File: src/rtl/log2_pkg.sv
// Shared constants and types for the log2 datapath front end.
// Exp width carries one extra bit for the round-up carry out of the fraction.
package log2_pkg;

    localparam int unsigned LOG2_OP_W   = 32;
    localparam int unsigned LOG2_FRAC_W = 23;
    localparam int unsigned LOG2_IDX_W  = 6;

    function automatic int unsigned log2_exp_w(input int unsigned op_w);
        return $clog2(op_w) + 1;
    endfunction

    localparam int unsigned LOG2_EXP_W = log2_exp_w(LOG2_OP_W);

    typedef enum logic [1:0] {
        IDLE = 2'd0,
        NORM = 2'd1,
        DONE = 2'd2
    } log2_norm_state_t;

endpackage

File: src/rtl/log2_normalize_if.sv
// Operand/result handshake bundle between the producer, the normalizer and the log2 stage.
interface log2_normalize_if #(
    parameter int unsigned OP_W   = log2_pkg::LOG2_OP_W,
    parameter int unsigned FRAC_W = log2_pkg::LOG2_FRAC_W,
    parameter int unsigned EXP_W  = log2_pkg::log2_exp_w(OP_W)
);
    logic              in_valid;
    logic              in_ready;
    logic [OP_W-1:0]   in_op;
    logic              out_valid;
    logic              out_ready;
    logic [FRAC_W-1:0] out_frac;
    logic [EXP_W-1:0]  out_exp;
    logic              out_zero;

    modport master (
        output in_valid, in_op, out_ready,
        input  in_ready, out_valid, out_frac, out_exp, out_zero
    );

    modport slave (
        input  in_valid, in_op, out_ready,
        output in_ready, out_valid, out_frac, out_exp, out_zero
    );
endinterface

File: src/rtl/log2_norm_round.sv
// Combinational result formation from the normalized operand and leading-zero count.
// Define LOG2_NORM_ROUND_EN for round half-up; otherwise the fraction is truncated.
module log2_norm_round #(
    parameter int unsigned OP_W   = 32,
    parameter int unsigned FRAC_W = 23,
    parameter int unsigned EXP_W  = 6
) (
    input  logic [OP_W-1:0]   sr,
    input  logic [EXP_W-1:0]  lzc,
    output logic [FRAC_W-1:0] frac_c,
    output logic [EXP_W-1:0]  exp_c,
    output logic              zero_c
);
    logic [FRAC_W-1:0] trunc;
    logic [EXP_W-1:0]  exp_raw;
    logic [FRAC_W-1:0] frac_r;
    logic [EXP_W-1:0]  exp_r;
    logic              unused_lsbs;

    // A normalized nonzero operand always has its MSB set.
    assign zero_c      = ~sr[OP_W-1];
    assign trunc       = sr[OP_W-2 -: FRAC_W];
    assign exp_raw     = EXP_W'(OP_W - 1) - lzc;
    assign unused_lsbs = ^sr[OP_W-FRAC_W-2:0];

`ifdef LOG2_NORM_ROUND_EN
    logic [FRAC_W:0] sum;

    assign sum = {1'b0, trunc} + (FRAC_W+1)'(sr[OP_W-2-FRAC_W]);

    // Carry out wraps the fraction to zero and bumps the characteristic.
    always_comb begin
        frac_r = sum[FRAC_W-1:0];
        exp_r  = exp_raw + EXP_W'(sum[FRAC_W]);
    end
`else
    always_comb begin
        frac_r = trunc;
        exp_r  = exp_raw;
    end
`endif

    always_comb begin
        frac_c = frac_r;
        exp_c  = exp_r;
        if (zero_c) begin
            frac_c = '0;
            exp_c  = '0;
        end
    end
endmodule

File: src/rtl/log2_normalize.sv
// Fixed-latency leading-one normalizer feeding the table-driven log2 mantissa stage.
// Rounding is selected by LOG2_NORM_ROUND_EN inside log2_norm_round.
module log2_normalize
    import log2_pkg::*;
#(
    parameter int unsigned OP_W   = LOG2_OP_W,
    parameter int unsigned FRAC_W = LOG2_FRAC_W
) (
    input  logic clk,
    input  logic rst_n,
    log2_normalize_if.slave bus
);
    localparam int unsigned EXP_W  = log2_exp_w(OP_W);
    localparam int unsigned STEPS  = $clog2(OP_W);
    localparam int unsigned STEP_W = $clog2(STEPS);

    log2_norm_state_t  state, state_nx;
    logic [OP_W-1:0]   sr, sr_nx;
    logic [EXP_W-1:0]  lzc, lzc_nx;
    logic [STEP_W-1:0] step, step_nx;
    logic [EXP_W-1:0]  k;
    logic              latch;
    logic [FRAC_W-1:0] frac_c;
    logic [EXP_W-1:0]  exp_c;
    logic              zero_c;

    // Binary-search step: shift by k when the top k bits are all zero.
    always_comb begin
        state_nx = state;
        sr_nx    = sr;
        lzc_nx   = lzc;
        step_nx  = step;
        k        = '0;
        latch    = 1'b0;
        case (state)
            IDLE: begin
                if (bus.in_valid) begin
                    sr_nx    = bus.in_op;
                    lzc_nx   = '0;
                    step_nx  = '0;
                    state_nx = NORM;
                end
            end
            NORM: begin
                k = EXP_W'(OP_W >> (32'(step) + 32'd1));
                if ((sr >> (OP_W - 32'(k))) == '0) begin
                    sr_nx  = sr << k;
                    lzc_nx = lzc + k;
                end
                step_nx = step + STEP_W'(1);
                if (step == STEP_W'(STEPS - 1)) begin
                    state_nx = DONE;
                    latch    = 1'b1;
                end
            end
            DONE: begin
                if (bus.out_ready) begin
                    state_nx = IDLE;
                end
            end
            default: state_nx = IDLE;
        endcase
    end

    // Result is formed from the post-step value so it latches on the final NORM edge.
    log2_norm_round #(
        .OP_W   (OP_W),
        .FRAC_W (FRAC_W),
        .EXP_W  (EXP_W)
    ) u_round (
        .sr     (sr_nx),
        .lzc    (lzc_nx),
        .frac_c (frac_c),
        .exp_c  (exp_c),
        .zero_c (zero_c)
    );

    always_ff @(posedge clk or negedge rst_n) begin
        if (!rst_n) begin
            state         <= IDLE;
            sr            <= '0;
            lzc           <= '0;
            step          <= '0;
            bus.in_ready  <= 1'b1;
            bus.out_valid <= 1'b0;
            bus.out_frac  <= '0;
            bus.out_exp   <= '0;
            bus.out_zero  <= 1'b0;
        end else begin
            state         <= state_nx;
            sr            <= sr_nx;
            lzc           <= lzc_nx;
            step          <= step_nx;
            bus.in_ready  <= (state_nx == IDLE);
            bus.out_valid <= (state_nx == DONE);
            if (latch) begin
                bus.out_frac <= frac_c;
                bus.out_exp  <= exp_c;
                bus.out_zero <= zero_c;
            end
        end
    end
endmodule

File: src/flat_wrapper.sv
// flat-port wrapper written by rule: the top's interface ports become plain ports
module log2_normalize_flat import log2_pkg::*;
#(
    parameter int unsigned OP_W   = LOG2_OP_W,
    parameter int unsigned FRAC_W = LOG2_FRAC_W
)
  (clk, rst_n, bus_in_valid, bus_in_op, bus_out_ready, bus_in_ready, bus_out_valid, bus_out_frac, bus_out_exp, bus_out_zero);
  log2_normalize_if #(.OP_W(OP_W), .FRAC_W(FRAC_W)) bus_i ();
  input  logic clk;
  input  logic rst_n;
  input wire logic [$bits(bus_i.in_valid)-1:0] bus_in_valid;
  input wire logic [$bits(bus_i.in_op)-1:0] bus_in_op;
  input wire logic [$bits(bus_i.out_ready)-1:0] bus_out_ready;
  output wire logic [$bits(bus_i.in_ready)-1:0] bus_in_ready;
  output wire logic [$bits(bus_i.out_valid)-1:0] bus_out_valid;
  output wire logic [$bits(bus_i.out_frac)-1:0] bus_out_frac;
  output wire logic [$bits(bus_i.out_exp)-1:0] bus_out_exp;
  output wire logic [$bits(bus_i.out_zero)-1:0] bus_out_zero;
  assign bus_i.in_valid = bus_in_valid;
  assign bus_i.in_op = bus_in_op;
  assign bus_i.out_ready = bus_out_ready;
  assign bus_in_ready = bus_i.in_ready;
  assign bus_out_valid = bus_i.out_valid;
  assign bus_out_frac = bus_i.out_frac;
  assign bus_out_exp = bus_i.out_exp;
  assign bus_out_zero = bus_i.out_zero;
  log2_normalize #(.OP_W(OP_W), .FRAC_W(FRAC_W)) u_core (.clk(clk), .rst_n(rst_n), .bus(bus_i));
endmodule
File: config.mk
export PLATFORM = asap7
export DESIGN_NAME = log2_normalize_flat
export DESIGN_NICKNAME = d
export VERILOG_FILES = /design/src/rtl/log2_pkg.sv /design/src/rtl/log2_normalize_if.sv /design/src/rtl/log2_norm_round.sv /design/src/rtl/log2_normalize.sv /design/src/flat_wrapper.sv
export SDC_FILE = /design/constraint.sdc
export NUM_CORES = 1
export LEC_CHECK = 0
export CAP_MARGIN = 15
export CORE_ASPECT_RATIO = 1.5
export CORE_MARGIN = 0.5
export CORE_UTILIZATION = 55
export CORNER = BC
export DETAILED_ROUTE_END_ITERATION = 12
export DONT_BUFFER_PORTS = 1
export GPL_TIMING_DRIVEN = 1
export HOLD_SLACK_MARGIN = 15.0
export PLACE_DENSITY = 0.85
export SETUP_SLACK_MARGIN = 20.0
export SYNTH_ARGS = -nofsm -noshare
export SYNTH_HDL_FRONTEND = slang
export SYNTH_SLANG_ARGS = --single-unit
File: constraint.sdc
# times in ps, capacitances in fF
create_clock -name clk -period 400 [get_ports clk]
set_clock_uncertainty 20 [all_clocks]
set_input_delay 80 -clock clk [delete_from_list [all_inputs] [get_ports clk]]
set_output_delay 80 -clock clk [all_outputs]
set_load 1 [all_outputs]
; ---- Word-level counts from Yosys, hierarchy flattened
; Cells that the tools add are included.
[totals]
ff_bits = 75
out_inout_bits = 32
in_bits = 36
elab_cells = 47
[classes]
shifts = 3
n_addsub = 5
n_bitwise = 1
mux = 16
n_reduce_logical = 6
n_eq_ne = 6
[ops]
columns = cell, count
row1 = $mux 32, 2
row2 = $pmux 32 s2, 1
row3 = $logic_not 32->1, 1
row4 = $shl 32x6->32, 1
row5 = $shr 32x32->32, 1
row6 = $shr 6x32->6 const A, 1
row7 = $mux 23, 1
row8 = $mux 6, 3
row9 = $pmux 6 s2, 1
row10 = $sub 6x6->7 const A, 1
row11 = $add 6x6->6, 1
row12 = $mux 2, 3
row13 = $pmux 2 s3, 1
row14 = $pmux 3 s2, 1
row15 = $sub 5x6->6 const A, 1
row16 = $add 3x1->4 const B, 1
row17 = $eq 2x2->1 const B, 2
row18 = $logic_not 2->1, 2
row19 = $add 3x1->3 const B, 1
row20 = $eq 3x3->1 const B, 1
row21 = $mux 3, 1
row22 = $reduce_and 3->1, 1
row23 = $eq 2x1->1 const B, 1
row24 = $mux 1, 2
row25 = 5 further kinds, 5

; ---- Depth between registers and ports, before layout
; Gate-level depths: netlist of run 1.
[logic_depth]
ltp_word = 9
depth_mapped = 16
depth_no_buf = 12

; ---- By module
; A second synthesis of run 1 with hierarchy kept.
[hier_totals]
hier_cells = 722
area_unflattened_um2 = 89.215
[modules_own_cells]
columns = module, instances, area_each_um2, seq_area_each_um2, cells_each
row1 = log2_normalize, 1, 86.445, 28.052, 690
row2 = log2_norm_round, 1, 2.770, 0.000, 32

; ---- Worst setup path after synthesis of run 1
; No wires, ideal clock.
[synth_path]
path_kind = register to register
start = reg u_core.step[1]
end = reg, netlist name u_core.bus.out_exp[4]
t_arrival_ps = 311.7
setup_slack_ps = 52.7
path_stages_with_launch = 17
required_ps = 364.3
synth_period_minus_slack_ps = 347.3
setup_ps = 15.7
n_path_buf = 6
cell_sequence = DFFASRHQNx1 BUFx6f INVx2 BUFx2 AND3x1 BUFx3 INVx2 BUFx3 BUFx3 FAx1 INVx1 FAx1 INVx1 FAx1 AO32x1 BUFx2 OAI22x1
[synth_via]
elab_chain_cells = 9
word_cells_on_any_way = 16
classes_between = add/sub: 4 / eq/ne: 1 / shift: 3 / mux: 7 / reduce/logical: 1
[synth_rtl]
columns = item, line_no
row1 = "start, declared", log2_normalize.sv:20  ; logic [STEP_W-1:0] step, step_nx;
row2 = "start signal, assigned", log2_normalize.sv:93  ; step <= step_nx;
row3 = $add 3x1->4 (*), log2_normalize.sv:45  ; k = EXP_W'(OP_W >> (32'(step) + 32'd1));
row4 = $shr 6x32->6 (*), log2_normalize.sv:45
row5 = $sub 6x6->7, log2_normalize.sv:46  ; if ((sr >> (OP_W - 32'(k))) == '0) begin
row6 = $shr 32x32->32, log2_normalize.sv:46
row7 = $logic_not 32->1, log2_normalize.sv:46
row8 = $mux 6 (*), log2_normalize.sv:46
row9 = $pmux 6 s2 (*), log2_normalize.sv:35  ; case (state)
row10 = via u_core.lzc_nx[4], log2_normalize.sv:19  ; logic [EXP_W-1:0] lzc, lzc_nx;
row11 = $sub 5x6->6 (*), log2_norm_round.sv:23  ; assign exp_raw = EXP_W'(OP_W - 1) - lzc;
row12 = $mux 6 (*), log2_norm_round.sv:46  ; if (zero_c) begin
; Mark *: on every way through the listed nets, which the timed path passes. The rest lies on a longest branch. The select of a mux whose other input is x is not followed.
; A chain may end at the register's enable or synchronous reset.

; ---- Final worst setup path of run 1
[layout_path]
start = reg u_core.step[2]
end = reg, netlist name u_core.bus.out_frac[7]
[layout_via]
elab_chain_cells = 8
word_cells_on_any_way = 12
classes_between = add/sub: 2 / eq/ne: 1 / shift: 3 / mux: 5 / reduce/logical: 1
[layout_rtl]
columns = item, line_no
row1 = $add 3x1->4, log2_normalize.sv:45
row2 = $shr 6x32->6, log2_normalize.sv:45
row3 = $sub 6x6->7, log2_normalize.sv:46
row4 = $shr 32x32->32, log2_normalize.sv:46
row5 = $logic_not 32->1, log2_normalize.sv:46
row6 = $mux 32, log2_normalize.sv:46
row7 = $pmux 32 s2, log2_normalize.sv:35
row8 = $mux 23, log2_norm_round.sv:46
; Several ways; a longest one is shown, not always the timed one. The select of a mux whose other input is x is not followed.

==> impl_results.md, run 1 <==
- Run status: finished clean
- Library cell used as clock root buffer: BUFx4
- Cell variety after synth: 50
- Crit path buffers/inverters: 2
- CTS max path bufs: 2
- Worst setup path category: flop to flop
- Tcrit/Tclk final: 94.0%
- CP dominant cell by count: AO221x1
- Share of power burned in the clock network: 7.0%
- Total CTS buffers: 9
- Number of design rule violations left after detail routing: 0
- Synthesized area per cell: roughly 0.13 um^2
- Initial detailed-routing violation count: around 330
- Portion of the post-synthesis area used by sequential elements: roughly a third
- Leading cell types in the layout, fill and taps excluded: DFFASRHQNx1 (74), TIEHIx1 (74), INVx1 (71), AO21x1 (53), AND3x1 (52)
- Largest stage delay, worst path: 48 ps
- Power per standard cell area: 29700 nW/um^2
- Achievable Freq: roughly 2700 MHz
- Clock-pin transition on the worst setup and hold timing paths: 21 ps
- Share of the synthesized area in the top cell type: 31.8%
- Slew at the pin closest to its max-slew limit: approximately 240 ps
- Highest net fanout along the worst path: 20
- Count of boundary I/O pins: 68
- Initial core utilization: a little under three fifths
- DRT Wirelength: about 2.4 mm
- Hold crit path type: input pin to flop
- Global-route usage over all layers: 15.6%
- Static power due to leakage: 47.3 nW
- Number of maximum-capacitance violations: 0
- H-tree depth: 3
- YS warnings: 1
- Placed cell areas: 91.5 um^2
- Area Overhead vs Synth: 6.79%
- Final Critical Period: 376 ps
- Critical Path Source Type: flop
- Die area: 187 um^2
- Unrepaired setup endpoints after global routing: false
- Mean routed wirelength per cell: 2.78 um
- Synthesized cell area: approximately 88 um^2
- Antenna-violating nets left: 0
- Later-pin clock latency in the skew report: 51 ps
- Overflow left after global routing: 0
- Flop and latch count out of synthesis: 74
- Family with the most delay on the worst path: compound AO/OA/AOI/OAI gates
- Worst-case headroom to the max-slew limit: 24.2%
- RePlAce Congestion: roughly 0.67
- Post-synthesis async set-or-reset flop share: 100%
- Number of rows created at floorplan: 57
- CTS Sinks: 74
- IO buf count: 0
- TNS Setup: 0 ps
- Sequential share of power: around 20%
- Count of final setup violators: 0
- Share of final-layout standard cells stronger than drive strength 1: 29.9%
- Wire length of the first global-routing pass: 3.58 mm
- Design Area, Final: 94.3 um^2
- Reg2Reg Setup Slack: 24 ps
- Max IR drop VDD: approximately 0.0085 V
- Slowest stage cell on the critical path: DFFASRHQNx1
- Horizontal die dimension: 11.3 um
- Largest net degree at the start of global routing: 75
- Most frequently used flop master after synthesis: DFFASRHQNx1
- Most area-consuming cells after synthesis: DFFASRHQNx1 (32%), AO21x1 (5.3%), AND3x1 (5.2%), AND2x2 (4.8%), BUFx2 (4.2%)
- Number of max-slew violations in the final report: 0
- Nets@finish: 780
- Die boundary height: between 15 and 20 um
- Number of instances in the synthesized netlist: 689
- Dominant cell type by area after synthesis: DFFASRHQNx1
- DR pass1 iterations: 4
- TritonCTS clock tree: built
- Core area: 158 um^2
- HPWL after detailed placement: 1.71 mm
- Internal cell power: 0.00143 W
- Arrival time at the worst endpoint: roughly 400 ps
- Via count: 7620
- Combinational power share: 72.7%
- Antenna Cells: 0
- Number of failing hold endpoints at the final stage: 0
- Crit path cell chain: INVx1 > BUFx3 > OA33x2 > AO221x1 > OA211x2 > AO221x1 > AOI21x1 > AO22x1
- Via/cell ratio: 8.87
- Kind of end point of the critical path: flop
- Critical path required time: between 400 and 500 ps
- Net load switching power: 0.00137 W
- Number of global-route vias before repair: 6775
- Switching fraction of total power: 48.8%
==> sequential cells by signal, summed over array words and instances, names as in the netlist <==
| signal | flops |
|---|---|
| u_core.lzc | 6 |
| u_core.sr | 32 |
| u_core.state | 1 |
| u_core.step | 3 |
| u_core.bus.out_valid | 1 |
| u_core.bus.out_exp | 6 |
| u_core.bus.out_frac | 23 |
| u_core.bus.in_ready | 1 |
| u_core.bus.out_zero | 1 |
==> path summary, 6_finish.rpt <==
check | from | end | cells after the start
max in group asynchronous | rst_n | u_core.bus.in_ready | 1
min | bus_in_op[9] | u_core.sr[9] | 1
min reg2reg | u_core.bus.out_frac[13] | u_core.bus.out_frac[13] | 1
min in group asynchronous | rst_n | u_core.bus.out_frac[14] | 1
max reg2reg | u_core.step[2] | u_core.bus.out_frac[7] | 8
max | u_core.step[2] | u_core.bus.out_frac[7] | 8
==> final cells by class <==
| cell class | instances | area [um^2] |
|---|---|---|
| clock buffers | 10 | 1.09 |
| clock inverters | 6 | 0.787 |
| fillers | 814 | 63.6 |
| inverters | 76 | 3.41 |
| multi-input cells | 472 | 51.6 |
| flip-flops and latches | 74 | 28.1 |
| well taps | 114 | 3.32 |
| tie cells | 74 | 3.24 |
| repair buffers | 33 | 2.77 |
==> Yosys cell counts, types with 6 or more instances <==
cell          n
DFFASRHQNx1  74
NAND2x1      26
AOI21x1      14
OA21x2       30
AO221x1      19
AO222x2       7
AO32x1       17
AO21x1       53
BUFx3        11
AND2x2       48
AO22x1        9
AND4x1       14
OR3x1        42
INVx1        71
OAI22x1      12
OA211x2      26
OR4x1         6
AND3x1       52
BUFx2        51
OA33x2        6
AO22x2       15
OAI21x1      11
NOR2x1       13
OR2x2        10
==> power by group through the flow <==
stage | Clock, W | Sequential [W] | Combinational, W
after floorplan | 0 | 0.000521 | 0.00185
after global placement | 0 | 0.000570 | 0.00196
after detailed placement | 0 | 0.000572 | 0.00198
after CTS | 0.000197 | 0.000564 | 0.00199
after global routing | 0.000203 | 0.000573 | 0.00208
final | 0.000196 | 0.000569 | 0.00204
==> metal layers <==
metal	vias to the layer above	GRT usage (%)	part of all wire, %	routed length [um]
M5	4	7.82	8.1	194
M6	0	0	0.17	4
M1	2547	-	-	-
M3	951	34.0	53	1260
M4	174	3.11	14	338
M2	3944	31.2	25	595
M7	-	0	0	0
==> cells by family (layout without fill, tap and decap cells) <==
logic type,after synthesis,after routing,synth area share (%)
AO/OA/AOI/OAI,244,244,33.9
other,1,74,0.0495
AND/OR/NAND/NOR,222,222,23.3
flip-flops,74,74,31.8
XOR/XNOR,1,1,0.182
buffers and inverters,142,125,9.79
adder cells (fa/ha/maj),5,5,1.07
==> per-stage QoR <==
step,instances,setup WS [ps],total power (W),hold slack [ps],utilization [%]
2_1_floorplan,762,52.7,0.00237,17.3,-
3_3_place_gp,831,42.2,0.00253,18.6,57.9
3_5_place_dp,831,36.7,0.00255,19.0,57.9
4_1_cts,856,33.7,0.00276,15.7,59.5
5_1_grt,859,20.5,0.00286,15.4,59.7
6_report,859,23.9,0.00280,17.1,59.7
==> timing repair <==
action,in CTS,in global routing
hold buffers,9,3
endpoints found under the hold margin,82,3
endpoints found under the setup margin,0,1
gates resized for setup,0,1
setup buffers,0,0
Note: power is estimated with default switching activity, not from simulation.
==> run 2, diff against run 1 <==
- ABC_AREA: default -> 1
==> run 2 against run 1 <==
Core utilization rose by 1.1 points. Worst setup slack improved by 2.3 ps. Sequential cell count unchanged. Combinational power grew 9.8%. Final area rose by 13%. Hold slack gained 0.82 ps. Register-to-register slack better by 2 ps. Clock-buffer cell count rose by 1. Wire length decreased by 6.3%. Sequential share of layout area fell by 3.4 points. Synthesized cell count rose by 19%. First-iteration DRC count shrank 60%. Critical path type unchanged. Critical endpoint is now u_core.bus.out_frac[2].
==> impl_results.md, run 2 <==
- Critical path required time: around 410 ps
- Static power due to leakage: 53.6 nW
- Minimum setup slack after placement: 8.52 ps
- Number of filler cells placed in the layout: 981
- Initial core utilization: between 50 and 60%
- Clock-pin transition on the worst setup and hold timing paths: 21 ps
- Slowest stage cell on the critical path: DFFASRHQNx1
- Largest stage delay, worst path: 45 ps
- Min setup slack post-route: 26.2 ps
- Mean routed wirelength per cell: 2.18 um
- Global-route usage over all layers: 13.4%
- Run status: finished clean
- Placed cell areas: 104 um^2
- Count of final setup violators: 0
- Overall power: 0.00298 W
- Dominant cell type by area after synthesis: DFFASRHQNx1
- Arrival time at the worst endpoint: 389 ps
- Leading cell types in the layout, fill and taps excluded: INVx1 (114), NAND2x1 (97), OAI21x1 (95), NOR2x1 (89), AO21x1 (82)
- Highest net fanout along the worst path: 25
- Compound-gate portion of the synthesized area: 35.3%
- Library cell used as clock root buffer: BUFx4
- Initial detailed-routing violation count: ~130
- DRT Wirelength: roughly 2.2 mm
- Via count: 7465
- Count of boundary I/O pins: 68
- Crit path buffers/inverters: 4
- Number of maximum-capacitance violations: 0
- Tcrit/Tclk final: between 90% and 100%
- Unrepaired setup endpoints after global routing: false
- Max IR drop VDD: 0.00794 V
- Reg with most FFs: u_core.sr
- DR pass1 iterations: 5
- Cell variety after synth: 36
- Post-synthesis adder-cell area fraction: 0.835%
- Main combinational cell family by area after synthesis: compound AO/OA/AOI/OAI gates
- Cell with the most instances after synthesis: INVx1
- Family with the most delay on the worst path: simple AND/OR/NAND/NOR gates
- Critical Path Source Type: flop
- Hold crit path type: input pin to flop
- Area Overhead vs Synth: 8.93%
- Share of final-layout standard cells stronger than drive strength 1: ~14%
- Nets@finish: 941
- Number of design rule violations left after detail routing: 0
- Most common library cell in the layout ignoring fill and taps: INVx1
- Post-synthesis async set-or-reset flop share: 100%
- TritonCTS clock tree: built
- YS warnings: 1
- IO buf count: 0
- Share of the synthesized area in the top cell type: between 20% and 30%
- CTS Sinks: 74
- Number of flip-flops in the largest register: 32
- Core area: 175 um^2
- Portion of the post-synthesis area used by sequential elements: 28.7%
- Flop and latch count out of synthesis: 74
- Synthesized cell area: 97.8 um^2
- Design Area, Final: 106 um^2
- Most instantiated cells after synthesis: INVx1 (114), NAND2x1 (97), OAI21x1 (95)
- Simple-gate share of the synthesized area: 25.2%
- Synthesized area per cell: 0.119 um^2
- Number of global-route vias before repair: 6894
- Horizontal die dimension: 11.9 um
- Number of rows created at floorplan: 60
- RePlAce Congestion: 0.679
- Xor and xnor fraction of the mapped netlist area: 0.164%
- Die boundary height: 17.3 um
- Most frequently used flop master after synthesis: DFFASRHQNx1
- Number of max-slew violations in the final report: 0
- Number of failing hold endpoints at the final stage: 0
- Most area-consuming cells after synthesis: DFFASRHQNx1 (29%), OAI21x1 (11%), NAND2x1 (8.7%), NOR2x1 (8.0%), AOI21x1 (7.9%)
- Wire length of the first global-routing pass: 3.47 mm
- HPWL after detailed placement: 1.73 mm
- Slew at the pin closest to its max-slew limit: 259 ps
- TNS Setup: 0 ps
- Final Critical Period: 374 ps
- Worst-case headroom to the max-slew limit: 19.0%
- H-tree depth: 3
- Antenna Cells: 0
- Antenna-violating nets left: 0
- Number of instances in the synthesized netlist: 821
- Kind of end point of the critical path: flop
- Achievable Freq: about 2700 MHz
- Die area: approximately 210 um^2
- Total CTS buffers: 9
- Via/cell ratio: 7.28
- Top Registers: u_core.sr (32), u_core.bus.out_frac (23)
- Crit path cell chain: BUFx6f > BUFx3 > NOR2x2 > NAND2x2 > NAND2x2 > INVx2 > NAND2x1 > AOI21x1 > NOR2x1 > AOI21x1 > OAI21x1 > NAND2x2 > BUFx5 > OAI21x1 > NOR2x1 > OAI21x1
- Overflow left after global routing: 0
- Power per standard cell area: about 28000 nW/um^2
- Largest net degree at the start of global routing: 75
- Later-pin clock latency in the skew report: 49 ps
- CTS max path bufs: 2
- Worst setup path category: flop to flop
-- run 2: cells by family after synthesis --
logic type / Yosys count
xor gates and xnor gates: 1
adders and majority gates: 4
buffers and inverters: 171
DFF: 74
other: 1
AOI/OAI and AO/OA: 307
and+or+nand+nor: 263
-- run 2: stage by stage --
step	utilization, %	instances	hold slack [ps]
2_1_floorplan	-	894	25.3
3_3_place_gp	59.2	996	26.8
3_5_place_dp	59.2	996	26.3
4_1_cts	60.7	1023	17.6
5_1_grt	60.9	1026	16.6
6_report	60.9	1026	17.9
-- run 2: report_power, final --
| group | leakage [nW] | internal [W] | total [W] | switching [W] |
|---|---|---|---|---|
| combinational | 44.3 | 0.000779 | 0.00224 | 0.00146 |
| sequential | 8.16 | 0.000445 | 0.000566 | 0.000121 |
| clock | 1.13 | 0.0000691 | 0.000181 | 0.000112 |
-- run 2: layout make-up --
class / instances / area [um^2] / area share (%)
Inverter: 120 / 5.37 / 5.04
Tie cell: 74 / 3.24 / 3.04
Clock inverter: 5 / 0.467 / 0.438
Clock buffer: 11 / 1.06 / 0.999
Sequential cell: 74 / 28.1 / 26.3
Tap cell: 120 / 3.50 / 3.29
Multi-Input combinational cell: 575 / 60.2 / 56.5
Timing Repair Buffer: 47 / 4.64 / 4.35
-- run 2: repair_timing --
item | 4_1_cts | 5_1_grt
setup buffers | 5 | 3
setup endpoints to repair | 49 | 44
pin swaps | 1 | 1
gates resized for setup | 1 | 4
endpoints found under the hold margin | 79 | 0
hold buffers | 6 | 0
-- run 2: path summary, 6_finish.rpt --
path                                             start                      to  slack (ps)  cells past startpoint
worst max-delay path                    u_core.step[0]  u_core.bus.out_frac[2]          26                     16
worst min-delay path                     bus_out_ready    u_core.bus.out_valid          18                      2
worst max register to register          u_core.step[0]  u_core.bus.out_frac[2]          26                     16
worst min register to register  u_core.bus.out_frac[2]  u_core.bus.out_frac[2]          27                      2
max in group asynchronous                        rst_n     u_core.bus.in_ready         222                      1
min in group asynchronous                        rst_n            u_core.sr[2]          56                      1
-- run 2: per-layer routing --
| layer | up-vias | track usage (%) | wire length, um |
|---|---|---|---|
| M7 | - | 0 | 0 |
| M5 | 0 | 4.21 | 102 |
| M1 | 2786 | - | - |
| M3 | 482 | 30.8 | 1270 |
| M4 | 75 | 2.03 | 201 |
| M6 | 0 | 0 | 0 |
| M2 | 4122 | 27.7 | 670 |
==> run 3, diff against run 2 <==
- SYNTH_HIERARCHICAL: default -> 1
- SYNTH_MINIMUM_KEEP_SIZE: default -> 0
==> run 3 against run 2 <==
Clock-buffer cell count up 2. Register-to-register slack worse by 7 ps. Die area up 6.9%. Non-clock buffer count up 27. Area after synthesis up 7.4%. Critical path depth down 4. Wire length up 9.9%. Sequential share of layout area down 2.1 points. Fmax down 1.7%. Core utilization up 0.77 points. Global-route usage up 0.35 points. Critical endpoint is now u_core/bus.out_exp[5].
==> impl_results.md, run 3 <==
- Run status: finished clean
- H-tree depth: 3
- Cell variety after synth: 34
- Antenna-violating nets left: 0
- Most common library cell in the layout ignoring fill and taps: OAI21x1
- Sum of M4 wire segment lengths after detailed routing: 281 um
- Worst hold path cell count: 3
- Global-route usage over all layers: 13.8%
- Portion of the post-synthesis area used by sequential elements: 26.7%
- Hold crit path type: input pin to flop
- Crit path cell chain: BUFx4f > AND3x1 > BUFx6f > FAx1 > FAx1 > FAx1 > NOR2x1 > AND3x1 > AOI21x1 > AND2x2 > AND3x1 > AO21x1
- Number of maximum-capacitance violations: 0
- Number of rows created at floorplan: 62
- Worst setup path category: flop to flop
- Slew at the pin closest to its max-slew limit: 195 ps
- Initial core utilization: between 50% and 60%
- Count of final setup violators: 0
- HPWL after detailed placement: 1.86 mm
- YS warnings: 34
- Highest net fanout along the worst path: 25
- Count of boundary I/O pins: 68
- Dominant cell type by area after synthesis: DFFASRHQNx1
- Critical Path Source Type: flop
- Die area: 220 um^2
- IO buf count: 0
- Post-synthesis async set-or-reset flop share: 100%
- Total CTS buffers: 9
- Number of max-slew violations in the final report: 0
- Number of failing hold endpoints at the final stage: 0
- M2 wire length: 701 um
- Flop and latch count out of synthesis: 74
- Via/cell ratio: between 7 and 8
- Number of instances in the synthesized netlist: 869
- Synthesized cell area: about 110 um^2
- Die boundary height: 17.9 um
- Later-pin clock latency in the skew report: approximately 48 ps
- Library cell used as clock root buffer: BUFx4
- Antenna Cells: 0
- DR pass1 iterations: 4
- Share of final-layout standard cells stronger than drive strength 1: 15.7%
- Number of global-route vias before repair: 7602
- Worst-case headroom to the max-slew limit: 39.0%
- Number of flip-flops in the largest register: 32
- Detailed-routed wire length on M3: 1.38 mm
- Largest net degree at the start of global routing: 75
- CTS Sinks: 74
- Number of design rule violations left after detail routing: 0
- RePlAce Congestion: roughly 0.67
- Most frequently used flop master after synthesis: DFFASRHQNx1
- Mean routed wirelength per cell: 2.26 um
- Cell with the most instances after synthesis: OAI21x1
- Final Critical Period: 380 ps
- Arrival time at the worst endpoint: 394 ps
- Clock-pin transition on the worst setup and hold timing paths: 18 ps
- Achievable Freq: roughly 2600 MHz
- Tcrit/Tclk final: 95.1%
- Area Overhead vs Synth: 10.4%
- Via count: between 8000 and 9000
- Worst R2R Path Depth: 12
- Initial detailed-routing violation count: 193
- Critical path required time: 413 ps
- Nets@finish: 1005
- Most area-consuming cells after synthesis: DFFASRHQNx1 (27%), OAI21x1 (17%), NOR2x1 (8.2%), AOI21x1 (6.6%), NAND2x1 (6.2%)
- Core area: 188 um^2
- Top Registers: u_core/sr (32), u_core/bus.out_frac (23)
- Synthesized area per cell: around 0.12 um^2
- Horizontal die dimension: 12.3 um
- Slowest stage cell on the critical path: DFFASRHQNx1
- Leading cell types in the layout, fill and taps excluded: OAI21x1 (149), INVx1 (98), NOR2x1 (95), DFFASRHQNx1 (74), TIEHIx1 (74)
- Wire length of the first global-routing pass: between 3 and 4 mm
- Largest stage delay, worst path: 63 ps
- Most instantiated cells after synthesis: OAI21x1 (149), INVx1 (98), NOR2x1 (98)
- Share of the synthesized area in the top cell type: 26.7%
- Unrepaired setup endpoints after global routing: false
- Kind of end point of the critical path: flop
- Reg with most FFs: u_core/sr
- DRT Wirelength: 2.46 mm
- TNS Setup: 0 ps
- Overflow left after global routing: 0
- CTS max path bufs: 2
- TritonCTS clock tree: built
-- run 3: repair_timing --
| action | in CTS | in global routing |
|---|---|---|
| endpoints found under the setup margin | 0 | 28 |
| endpoints found under the hold margin | 100 | 0 |
| gates resized for setup | 0 | 9 |
| setup buffers | 0 | 5 |
| hold buffers | 27 | 0 |
-- run 3: stage by stage --
step                cell area, um^2  hold slack, ps  std cells  utilization, %  setup WS [ps]
floorplan                       108            23.8        942               -           10.6
global placement                111            24.9       1045            59.1           30.5
detailed placement              111            25.4       1045            59.1           25.3
CTS                             115            22.4       1086            61.1           21.3
global route                    116            21.3       1092            61.6           19.9
finish                          116            23.2       1092            61.6           19.7
-- run 3: layout make-up --
cell class / count / area (um^2)
fill: 963 / 72.1
multi-input combinational: 629 / 67.1
sequential: 74 / 28.1
timing repair buffer: 74 / 7.54
inverter: 103 / 4.59
tap: 124 / 3.62
tie: 74 / 3.24
clock buffer: 13 / 1.63
clock inverter: 1 / 0.0875
-- run 3: cells by family after synthesis --
group | share of synthesized area, %
fa+ha+maj | 0.778
other cells | 0.0417
buf+inv | 9.53
flops | 26.7
compound gates | 32.9
simple gates | 30.0
-- run 3: final timing paths --
path                       slack, ps                  from                 endpoint
max                               20        u_core/step[2]    u_core/bus.out_exp[5]
min                               23          bus_in_op[7]             u_core/sr[7]
max reg2reg                       20        u_core/step[2]    u_core/bus.out_exp[5]
min reg2reg                       25  u_core/bus.out_valid             u_core/sr[0]
max in group asynchronous        237                 rst_n      u_core/bus.in_ready
min in group asynchronous         30                 rst_n  u_core/bus.out_frac[19]
-- run 3: routing by layer --
layer	vias up	global-route usage (%)	part of all wire [%]
M2	4448	28.8	28
M4	89	1.70	11
M6	0	0	0.12
M7	-	0	0
M3	657	31.5	56
M1	3019	-	-
M5	2	4.28	4.1
-- run 3: critical path, delay by kind of cell, from the launching register on --
family          cells  cell delay, ps
compound gates      2              23
fa+ha+maj           3              90
buf+inv             2              55
flops               1              63
simple gates        5              91
Power of run 3 is not shown: default switching activity piles up to over one toggle a cycle in this logic, so the estimate is an artifact.
